**src/rtl/ascii_rx_pkg.sv**
```systemverilog
// Shared types and constants for the ASCII serial receiver.
// ASCII_RX_PARITY_EN adds the PARITY state (8E1 frames).
package ascii_rx_pkg;

  localparam int   DATA_BITS  = 8;
  localparam logic IDLE_LEVEL = 1'b1;

`ifdef ASCII_RX_PARITY_EN
  typedef enum logic [2:0] {
    ST_IDLE,
    ST_START,
    ST_DATA,
    ST_PARITY,
    ST_STOP
  } rx_state_e;

  function automatic logic evenParity(input logic [DATA_BITS-1:0] b);
    return ^b;
  endfunction
`else
  typedef enum logic [2:0] {
    ST_IDLE,
    ST_START,
    ST_DATA,
    ST_STOP
  } rx_state_e;
`endif

endpackage

```
**src/rtl/ascii_uart_rx_if.sv**
```systemverilog
// Parallel byte handshake and status flags between the receiver and its consumer.
// ASCII_RX_PARITY_EN adds the parity_err flag.
interface ascii_uart_rx_if;

  logic [7:0] data;
  logic       data_valid;
  logic       data_ready;
  logic       busy;
  logic       frame_err;
  logic       overrun;
`ifdef ASCII_RX_PARITY_EN
  logic       parity_err;

  modport master (output data, data_valid, busy, frame_err, overrun, parity_err,
                  input  data_ready);
  modport slave  (input  data, data_valid, busy, frame_err, overrun, parity_err,
                  output data_ready);
`else
  modport master (output data, data_valid, busy, frame_err, overrun,
                  input  data_ready);
  modport slave  (input  data, data_valid, busy, frame_err, overrun,
                  output data_ready);
`endif

endinterface

```
**src/rtl/ascii_rx_baud_cnt.sv**
```systemverilog
// Bit-timing down-counter: loaded with a half or full bit period, ticks for one
// cycle on the count that brings it to zero.
module ascii_rx_baud_cnt #(
  parameter int CLKS_PER_BIT = 16
) (
  input  logic clk,
  input  logic rst_n,
  input  logic i_loadHalf,
  input  logic i_loadFull,
  output logic o_tick
);

  localparam int            CW   = $clog2(CLKS_PER_BIT + 1);
  localparam logic [CW-1:0] HALF = CW'(CLKS_PER_BIT / 2);
  localparam logic [CW-1:0] FULL = CW'(CLKS_PER_BIT);

  logic [CW-1:0] r_count;

  // The tick is taken at count 1 so a load made in cycle E ticks at E + load value.
  always_ff @(posedge clk or negedge rst_n) begin
    if (!rst_n) begin
      r_count <= '0;
    end else if (i_loadFull) begin
      r_count <= FULL;
    end else if (i_loadHalf) begin
      r_count <= HALF;
    end else if (r_count != '0) begin
      r_count <= r_count - CW'(1);
    end
  end

  assign o_tick = (r_count == CW'(1));

endmodule

```
**src/rtl/ascii_uart_rx.sv**
```systemverilog
// Oversampling serial receiver feeding the ASCII case converter over a valid/ready bus.
// ASCII_RX_PARITY_EN selects 8E1 frames with a parity check; otherwise 8N1.
module ascii_uart_rx
  import ascii_rx_pkg::*;
#(
  parameter int CLKS_PER_BIT = 16
) (
  input  logic             clk,
  input  logic             rst_n,
  input  logic             rxd,
  ascii_uart_rx_if.master  bus
);

  localparam int CNT_W = $clog2(DATA_BITS);

  rx_state_e              r_state;
  rx_state_e              w_nextState;
  logic                   r_sync1;
  logic                   r_rxs;
  logic                   r_rxsPrev;
  logic [CNT_W-1:0]       r_bitCnt;
  logic [DATA_BITS-1:0]   r_shift;
  logic [DATA_BITS-1:0]   r_data;
  logic                   r_dataValid;
  logic                   r_busy;
  logic                   r_frameErr;
  logic                   r_overrun;
  logic                   w_fall;
  logic                   w_tick;
  logic                   w_loadHalf;
  logic                   w_loadFull;
  logic                   w_stopTick;
  logic                   w_stopGood;
  logic                   w_xfer;
  logic                   w_load;
  logic                   w_drop;

  ascii_rx_baud_cnt #(.CLKS_PER_BIT(CLKS_PER_BIT)) u_baudCnt (
    .clk        (clk),
    .rst_n      (rst_n),
    .i_loadHalf (w_loadHalf),
    .i_loadFull (w_loadFull),
    .o_tick     (w_tick)
  );

  always_ff @(posedge clk or negedge rst_n) begin
    if (!rst_n) begin
      r_sync1   <= IDLE_LEVEL;
      r_rxs     <= IDLE_LEVEL;
      r_rxsPrev <= IDLE_LEVEL;
    end else begin
      r_sync1   <= rxd;
      r_rxs     <= r_sync1;
      r_rxsPrev <= r_rxs;
    end
  end

  // Requiring the previous sample high keeps a line stuck low from re-triggering.
  assign w_fall = r_rxsPrev & ~r_rxs;

  always_ff @(posedge clk or negedge rst_n) begin
    if (!rst_n) r_state <= ST_IDLE;
    else        r_state <= w_nextState;
  end

  always_comb begin
    w_nextState = r_state;
    w_loadHalf  = 1'b0;
    w_loadFull  = 1'b0;
    case (r_state)
      ST_IDLE: begin
        if (w_fall) begin
          w_nextState = ST_START;
          w_loadHalf  = 1'b1;
        end
      end
      ST_START: begin
        if (w_tick) begin
          if (r_rxs) begin
            w_nextState = ST_IDLE;
          end else begin
            w_nextState = ST_DATA;
            w_loadFull  = 1'b1;
          end
        end
      end
      ST_DATA: begin
        if (w_tick) begin
          w_loadFull = 1'b1;
          if (r_bitCnt == CNT_W'(DATA_BITS - 1)) begin
`ifdef ASCII_RX_PARITY_EN
            w_nextState = ST_PARITY;
`else
            w_nextState = ST_STOP;
`endif
          end
        end
      end
`ifdef ASCII_RX_PARITY_EN
      ST_PARITY: begin
        if (w_tick) begin
          w_nextState = ST_STOP;
          w_loadFull  = 1'b1;
        end
      end
`endif
      ST_STOP: begin
        if (w_tick) w_nextState = ST_IDLE;
      end
      default: w_nextState = ST_IDLE;
    endcase
  end

  assign w_stopTick = (r_state == ST_STOP) && w_tick;
  assign w_xfer     = r_dataValid & bus.data_ready;

`ifdef ASCII_RX_PARITY_EN
  logic r_parMis;
  logic r_parityErr;

  always_ff @(posedge clk or negedge rst_n) begin
    if (!rst_n) begin
      r_parMis    <= 1'b0;
      r_parityErr <= 1'b0;
    end else begin
      r_parityErr <= w_stopTick & r_rxs & r_parMis;
      if (r_state == ST_IDLE && w_fall)
        r_parMis <= 1'b0;
      else if (r_state == ST_PARITY && w_tick)
        r_parMis <= r_rxs ^ evenParity(r_shift);
    end
  end

  assign w_stopGood     = w_stopTick & r_rxs & ~r_parMis;
  assign bus.parity_err = r_parityErr;
`else
  assign w_stopGood = w_stopTick & r_rxs;
`endif

  // An accept in the stop-sample cycle frees the holding register for the new byte.
  assign w_load = w_stopGood & (~r_dataValid | bus.data_ready);
  assign w_drop = w_stopGood & r_dataValid & ~bus.data_ready;

  always_ff @(posedge clk or negedge rst_n) begin
    if (!rst_n) begin
      r_bitCnt    <= '0;
      r_shift     <= '0;
      r_data      <= '0;
      r_dataValid <= 1'b0;
      r_busy      <= 1'b0;
      r_frameErr  <= 1'b0;
      r_overrun   <= 1'b0;
    end else begin
      r_busy     <= (w_nextState != ST_IDLE);
      r_frameErr <= w_stopTick & ~r_rxs;
      r_overrun  <= w_drop;
      if (r_state == ST_IDLE && w_fall) begin
        r_bitCnt <= '0;
      end else if (r_state == ST_DATA && w_tick) begin
        r_bitCnt <= r_bitCnt + CNT_W'(1);
        r_shift  <= {r_rxs, r_shift[DATA_BITS-1:1]};
      end
      if (w_load) begin
        r_data      <= r_shift;
        r_dataValid <= 1'b1;
      end else if (w_xfer) begin
        r_dataValid <= 1'b0;
      end
    end
  end

  assign bus.data       = r_data;
  assign bus.data_valid = r_dataValid;
  assign bus.busy       = r_busy;
  assign bus.frame_err  = r_frameErr;
  assign bus.overrun    = r_overrun;

endmodule
```
**src/flat_wrapper.sv**
```systemverilog
// flat-port wrapper written by rule: the top's interface ports become plain ports
module ascii_uart_rx_flat import ascii_rx_pkg::*;
#(
  parameter int CLKS_PER_BIT = 16
)
  (clk, rst_n, rxd, bus_data, bus_data_valid, bus_busy, bus_frame_err, bus_overrun, bus_data_ready);
  ascii_uart_rx_if bus_i ();
  input  logic clk;
  input  logic rst_n;
  input  logic rxd;
  output wire logic [$bits(bus_i.data)-1:0] bus_data;
  output wire logic [$bits(bus_i.data_valid)-1:0] bus_data_valid;
  output wire logic [$bits(bus_i.busy)-1:0] bus_busy;
  output wire logic [$bits(bus_i.frame_err)-1:0] bus_frame_err;
  output wire logic [$bits(bus_i.overrun)-1:0] bus_overrun;
  input wire logic [$bits(bus_i.data_ready)-1:0] bus_data_ready;
  assign bus_data = bus_i.data;
  assign bus_data_valid = bus_i.data_valid;
  assign bus_busy = bus_i.busy;
  assign bus_frame_err = bus_i.frame_err;
  assign bus_overrun = bus_i.overrun;
  assign bus_i.data_ready = bus_data_ready;
  ascii_uart_rx #(.CLKS_PER_BIT(CLKS_PER_BIT)) u_core (.clk(clk), .rst_n(rst_n), .rxd(rxd), .bus(bus_i));
endmodule
```
**config.mk**
```make
export PLATFORM = asap7
export DESIGN_NAME = ascii_uart_rx_flat
export DESIGN_NICKNAME = d
export VERILOG_FILES = /design/src/rtl/ascii_rx_pkg.sv /design/src/rtl/ascii_uart_rx_if.sv /design/src/rtl/ascii_rx_baud_cnt.sv /design/src/rtl/ascii_uart_rx.sv /design/src/flat_wrapper.sv
export SDC_FILE = /design/constraint.sdc
export NUM_CORES = 1
export LEC_CHECK = 0
export BUFFER_PORTS_ARGS = -buffer_cell BUFx2_ASAP7_75t_R
export CORE_MARGIN = 1
export CORE_UTILIZATION = 50
export CORNER = TC
export DETAILED_ROUTE_END_ITERATION = 10
export GPL_TIMING_DRIVEN = 0
export PLACE_DENSITY_LB_ADDON = 0.3
export SYNTH_ARGS = -nofsm -noshare
export SYNTH_HDL_FRONTEND = slang
export SYNTH_SLANG_ARGS = --single-unit
```
**constraint.sdc**
```tcl
# times in ps, capacitances in fF
create_clock -name clk -period 500 [get_ports clk]
set_input_delay 25 -clock clk [delete_from_list [all_inputs] [get_ports clk]]
set_output_delay 25 -clock clk [all_outputs]
set_load 5 [all_outputs]
```
After elaboration in Yosys (flattened, before gate mapping)
Index checks and enable logic that the tools add are counted.
- word-level logic and storage cells: 61
- register bits after elaboration: 34
- eq/ne operators: 5
- add/subtract/negate cells: 2
- reductions and logical operators: 10
- bitwise logic cells: 12
- muxes and demuxes: 20
- operators with widths (operator ; count):
    $mux W3 ; 7
    $mux W5 ; 3
    $pmux W3 S4 ; 1
    $and A1 B1 Y1 ; 7
    $mux W1 ; 7
    $eq A3 B2 Y1 const B ; 2
    $reduce_bool A3 Y1 ; 2
    $eq A5 B1 Y1 const B ; 1
    $reduce_bool A5 Y1 ; 1
    $sub A5 B1 Y5 const B ; 1
    $not A1 Y1 ; 4
    $reduce_bool A2 Y1 ; 2
    $add A3 B1 Y3 const B ; 1
    $eq A3 B1 Y1 const B ; 1
    $eq A3 B3 Y1 const B ; 1
    $logic_and A1 B1 Y1 ; 3
    $logic_not A3 Y1 ; 1
    $mux W2 ; 1
    $pmux W1 S2 ; 1
    $reduce_and A2 Y1 ; 1
    $or A1 B1 Y1 ; 1

Longest topological paths before layout
- depth in word-level cells: 6
- mapped depth: 6

Cells and area by module
A second synthesis with hierarchy kept.
- cell total of the unflattened synthesis: 141
- area total of the unflattened synthesis: 22.380 um^2
- by module, submodules not included (module ; cells each ; area an instance (um^2) ; times used):
    ascii_uart_rx ; 111 ; 17.963 ; 1
    ascii_rx_baud_cnt ; 30 ; 4.418 ; 1

Worst setup path before layout
No wires, ideal clock.
- path kind: reg-to-reg
- from: reg u_core.u_baudCnt.r_count[3]
- to: reg u_core.r_data[0], in the netlist u_core.bus.data[0]
- period minus slack after synthesis: 241.3 ps
- path slack: 258.7 ps
- data arrival time: 222.3 ps
- stages on the path, launching flop included: 5
- buffers on the path: 1
- required time: 481.0 ps
- path through: DFFASRHQNx1 > AND4x2 > AND5x2 > BUFx12f > OA21x2
- longest elaborated chain between the ends: 4
- RTL lines (element ; RTL line ; RTL):
    start: declaration ; ascii_rx_baud_cnt.sv:17 ; logic [CW-1:0] r_count;
    start signal: assignment ; ascii_rx_baud_cnt.sv:28 ; r_count <= r_count - CW'(1);
    $eq A5 B1 Y1 ; ascii_rx_baud_cnt.sv:32 ; assign o_tick = (r_count == CW'(1));
    $logic_and A1 B1 Y1 ; ascii_uart_rx.sv:114 ; assign w_stopTick = (r_state == ST_STOP) && w_tick;
    $and A1 B1 Y1 ; ascii_uart_rx.sv:137 ; assign w_stopGood = w_stopTick & r_rxs;
    $and A1 B1 Y1 ; ascii_uart_rx.sv:141 ; assign w_load = w_stopGood & (~r_dataValid | bus.data_ready);
    end signal: assignment ; ascii_uart_rx.sv:164 ; r_data <= r_shift;
    end: declaration ; ascii_uart_rx.sv:23 ; logic [DATA_BITS-1:0] r_data;
Every way passes these cells.
A chain may end at the register's enable or synchronous reset.

Worst setup path after layout
- from: reg u_core.u_baudCnt.r_count[3]
- to: reg u_core.r_data[7], in the netlist u_core.bus.data[7]
Same word-level chain as after synthesis.

==> results.ini <==
[timing]
finalSetupViolations = 0
fin_crit_ps = 266
max_freq_mhz = 3760
maxSlewViolCount = 0
fin_crit_sh_pct = 53.2
final_hold_viol_count = 0
rsz0062_at_grt = false
setup_tns_ps = 0
maxSlewHeadroom_pct = 54.6
worstMarginPinSlew_ps = 145
fin_ws_ps = 234
worst_clock_skew_ps = 4.81

[die]
dieArea_um2 = 76.3
start_util_pct = 52.3
ioPinCount = 16
placementRows = 24
die_w_um = 8.74
core_um2 = 43.4
die_h_um = 8.74

[clocking]
post_cts_resize_count = 0
cts_max_level = 2
ctsHoldBuffers = 4
numCtsBuffers = 5
tritoncts = built
clk_path_buf_depth = 2
clkSinkCount = 33
post-cts-setup-buffers = 0
path_clk_slew_ps = 31
root_buffer = BUFx2
clk_latency_ps = 52

[route]
drt_pass1_iterations = 3
vias = 1388
drc = 0
vias_per_cell = 5.57
post_drt_wl_per_cell_um = 1.31
ant_nets = 0
wirelength_um = 326
drt_iter0_markers = 23

[grt]
grt-ovfl-total = 0
grt_max_degree = 34
grt_pass1_vias = 1288
grt_pass1_wl_um = 563
grt_use_total_pct = 5.87

[placement]
gp_congestion = 0.523
hpwlAfterDp_um = 240
io_buffers = 15
place_inst = 237
dpl_worst_slack_ps = 244

[synthesis]
synth_area_leaders = DFFASRHQNx1 55%, NAND2x1 5.4%, OA21x2 4.9%, AOI21x1 4.6%, AND2x2 3.9%
synth-simple-area-share_pct = 23.0
synth_common_cells = 33 x DFFASRHQNx1, 19 x INVx1, 14 x NAND2x1
synthCells = 142
yosys_warnings = 1
synth-async-reset-ratio_pct = 100
synth_xor_area_share_pct = 1.48
synth_cell_type_count = 29
yosys.area.top_type = DFFASRHQNx1
synth_compound_area_share_pct = 11.9
ys.flop_type = DFFASRHQNx1
synthesis.area_um2 = 22.7
synth_comb_area_leader = simple AND/OR/NAND/NOR gates
avgSynthCellArea_um2 = 0.160
netlist.area_leader.share_pct = 55.1
yosys.area_share.adder_pct = 0
yosysMostFrequentCell = DFFASRHQNx1
synth-seq-cells = 33
ys_seq_area_share_pct = 55.1

[worst_setup_path]
critPathKind = flop to flop
slowest_stage = DFFASRHQNx1
crit_path_end_kind = flop
start_kind = flop
crit_arrival_ps = 301
crit_fanout = 10
regToRegSetupSlack_ps = 234
crit_required_ps = 535
cp_cell_sequence = AND4x2 -> AND5x2 -> BUFx12f -> OA21x2
crit_path_max_incr_delay_ps = 82

[final_layout]
diodes = 0
areaGrowthSynthToFinish_pct = 22.5
fin_cells = 249
drive_above_1_share_pct = 33.3
filler_cell_count = 217
fin_nets = 204

[min_path]
min_path_type = input pin to flop

[pwr]
power_density_mw_per_mm2 = 11900
swShare_pct = 36.9
internal_power_mw = 0.208
power.share.clock_pct = 17.5
cellLeakagePower_nw = 19.1
p_seq_share_pct = 40.7
vdd_drop_max_uv = 2090
p_switching_mw = 0.122
p_comb_share_pct = 41.8

[flow_run]
drv_cap = 0

[run_status]
status = completed

final timing paths:
check | to | startpoint | cells after the start
setup / recovery | u_core.bus.data[7] | u_core.u_baudCnt.r_count[3] | 4
hold / removal | u_core.r_sync1 | rxd | 3
setup reg to reg | u_core.bus.data[7] | u_core.u_baudCnt.r_count[3] | 4
hold reg to reg | u_core.r_rxs | u_core.r_sync1 | 1
max in group asynchronous | u_core.r_sync1 | rst_n | 2
min in group asynchronous | u_core.bus.data[3] | rst_n | 2
critical path: cells and delay by family, from the launching register on:
family / cells / cell delay, ps
and+or+nand+nor: 2 / 112
DFF: 1 / 82
buffers and inverters: 1 / 28
AOI/OAI and AO/OA: 1 / 21
kinds of logic after synthesis:
| family | Yosys count |
|---|---|
| AO/OA/AOI/OAI | 25 |
| XOR/XNOR | 2 |
| buffers and inverters | 26 |
| flip-flops | 33 |
| other | 1 |
| AND/OR/NAND/NOR | 55 |
final cells by class:
cell class	count	area, µm²	share of cell area [%]
sequential	33	12.5	45.0
multi-input combinational	82	8.25	29.7
tie	33	1.44	5.19
tap	48	1.40	5.04
timing repair buffer	19	1.39	4.98
buffer	6	0.991	3.57
clock buffer	8	0.919	3.31
inverter	20	0.889	3.20
cells in the final DEF, fill, tap and decap left out:
cell         Yosys  routed
AND2x2          10      10
AND3x1           8       8
AND3x2           1       1
AND4x1           2       2
AND4x2           3       3
AND5x2           1       1
AO21x1           2       2
AO32x1           1       1
AOI21x1          9       9
BUFx10           0       1
BUFx12f          1       1
BUFx2            0      24
BUFx3            1       1
BUFx6f           2       2
BUFx8            2       4
DFFASRHQNx1     33      33
INVx1           19      19
INVx2            1       1
NAND2x1         14      14
NOR2x1           6       6
OA211x2          1       1
OA21x2          11      11
OAI21x1          1       1
OR2x2            4       4
OR3x1            3       3
OR4x1            1       1
OR4x2            1       1
OR5x1            1       1
TIEHIx1          1      33
XNOR2x1          1       1
XNOR2x2          1       1
registers in the layout, indices dropped and copies added (netlist names):
register / flops
u_core.bus.busy: 1
u_core.bus.data: 8
u_core.bus.data_valid: 1
u_core.bus.frame_err: 1
u_core.bus.overrun: 1
u_core.r_bitCnt: 3
u_core.r_rxs: 1
u_core.r_rxsPrev: 1
u_core.r_shift: 8
u_core.r_state: 2
u_core.r_sync1: 1
u_core.u_baudCnt.r_count: 5
stage by stage:
stage | util, % | hold WS [ps] | cell area, µm² | total power [mW]
floorplan | - | -1.67 | 24.1 | 0.250
CTS | 64.0 | 2.96 | 27.8 | 0.332
finish | 64.0 | 4.39 | 27.8 | 0.330
detailed placement | 61.3 | 30.5 | 26.6 | 0.275
global route | 64.0 | 1.78 | 27.8 | 0.341
global placement | 61.3 | 30.6 | 26.6 | 0.272
power by group through the flow:
stage / registers (mW) / clock network, mW / logic, mW
4_1_cts: 0.135 / 0.0583 / 0.139
3_3_place_gp: 0.136 / 0 / 0.136
5_1_grt: 0.137 / 0.0602 / 0.144
3_5_place_dp: 0.137 / 0 / 0.138
2_1_floorplan: 0.134 / 0 / 0.116
6_report: 0.134 / 0.0576 / 0.138
metal layers:
metal  up-vias  wire (µm)  track usage [%]
M7           -          0                0
M6           0          0                0
M5           0         11             2.58
M4          16         25             2.68
M3          65        166             11.4
M2         767        122             12.3
M1         540          -                -
Note: power is estimated with default switching activity, not from simulation.
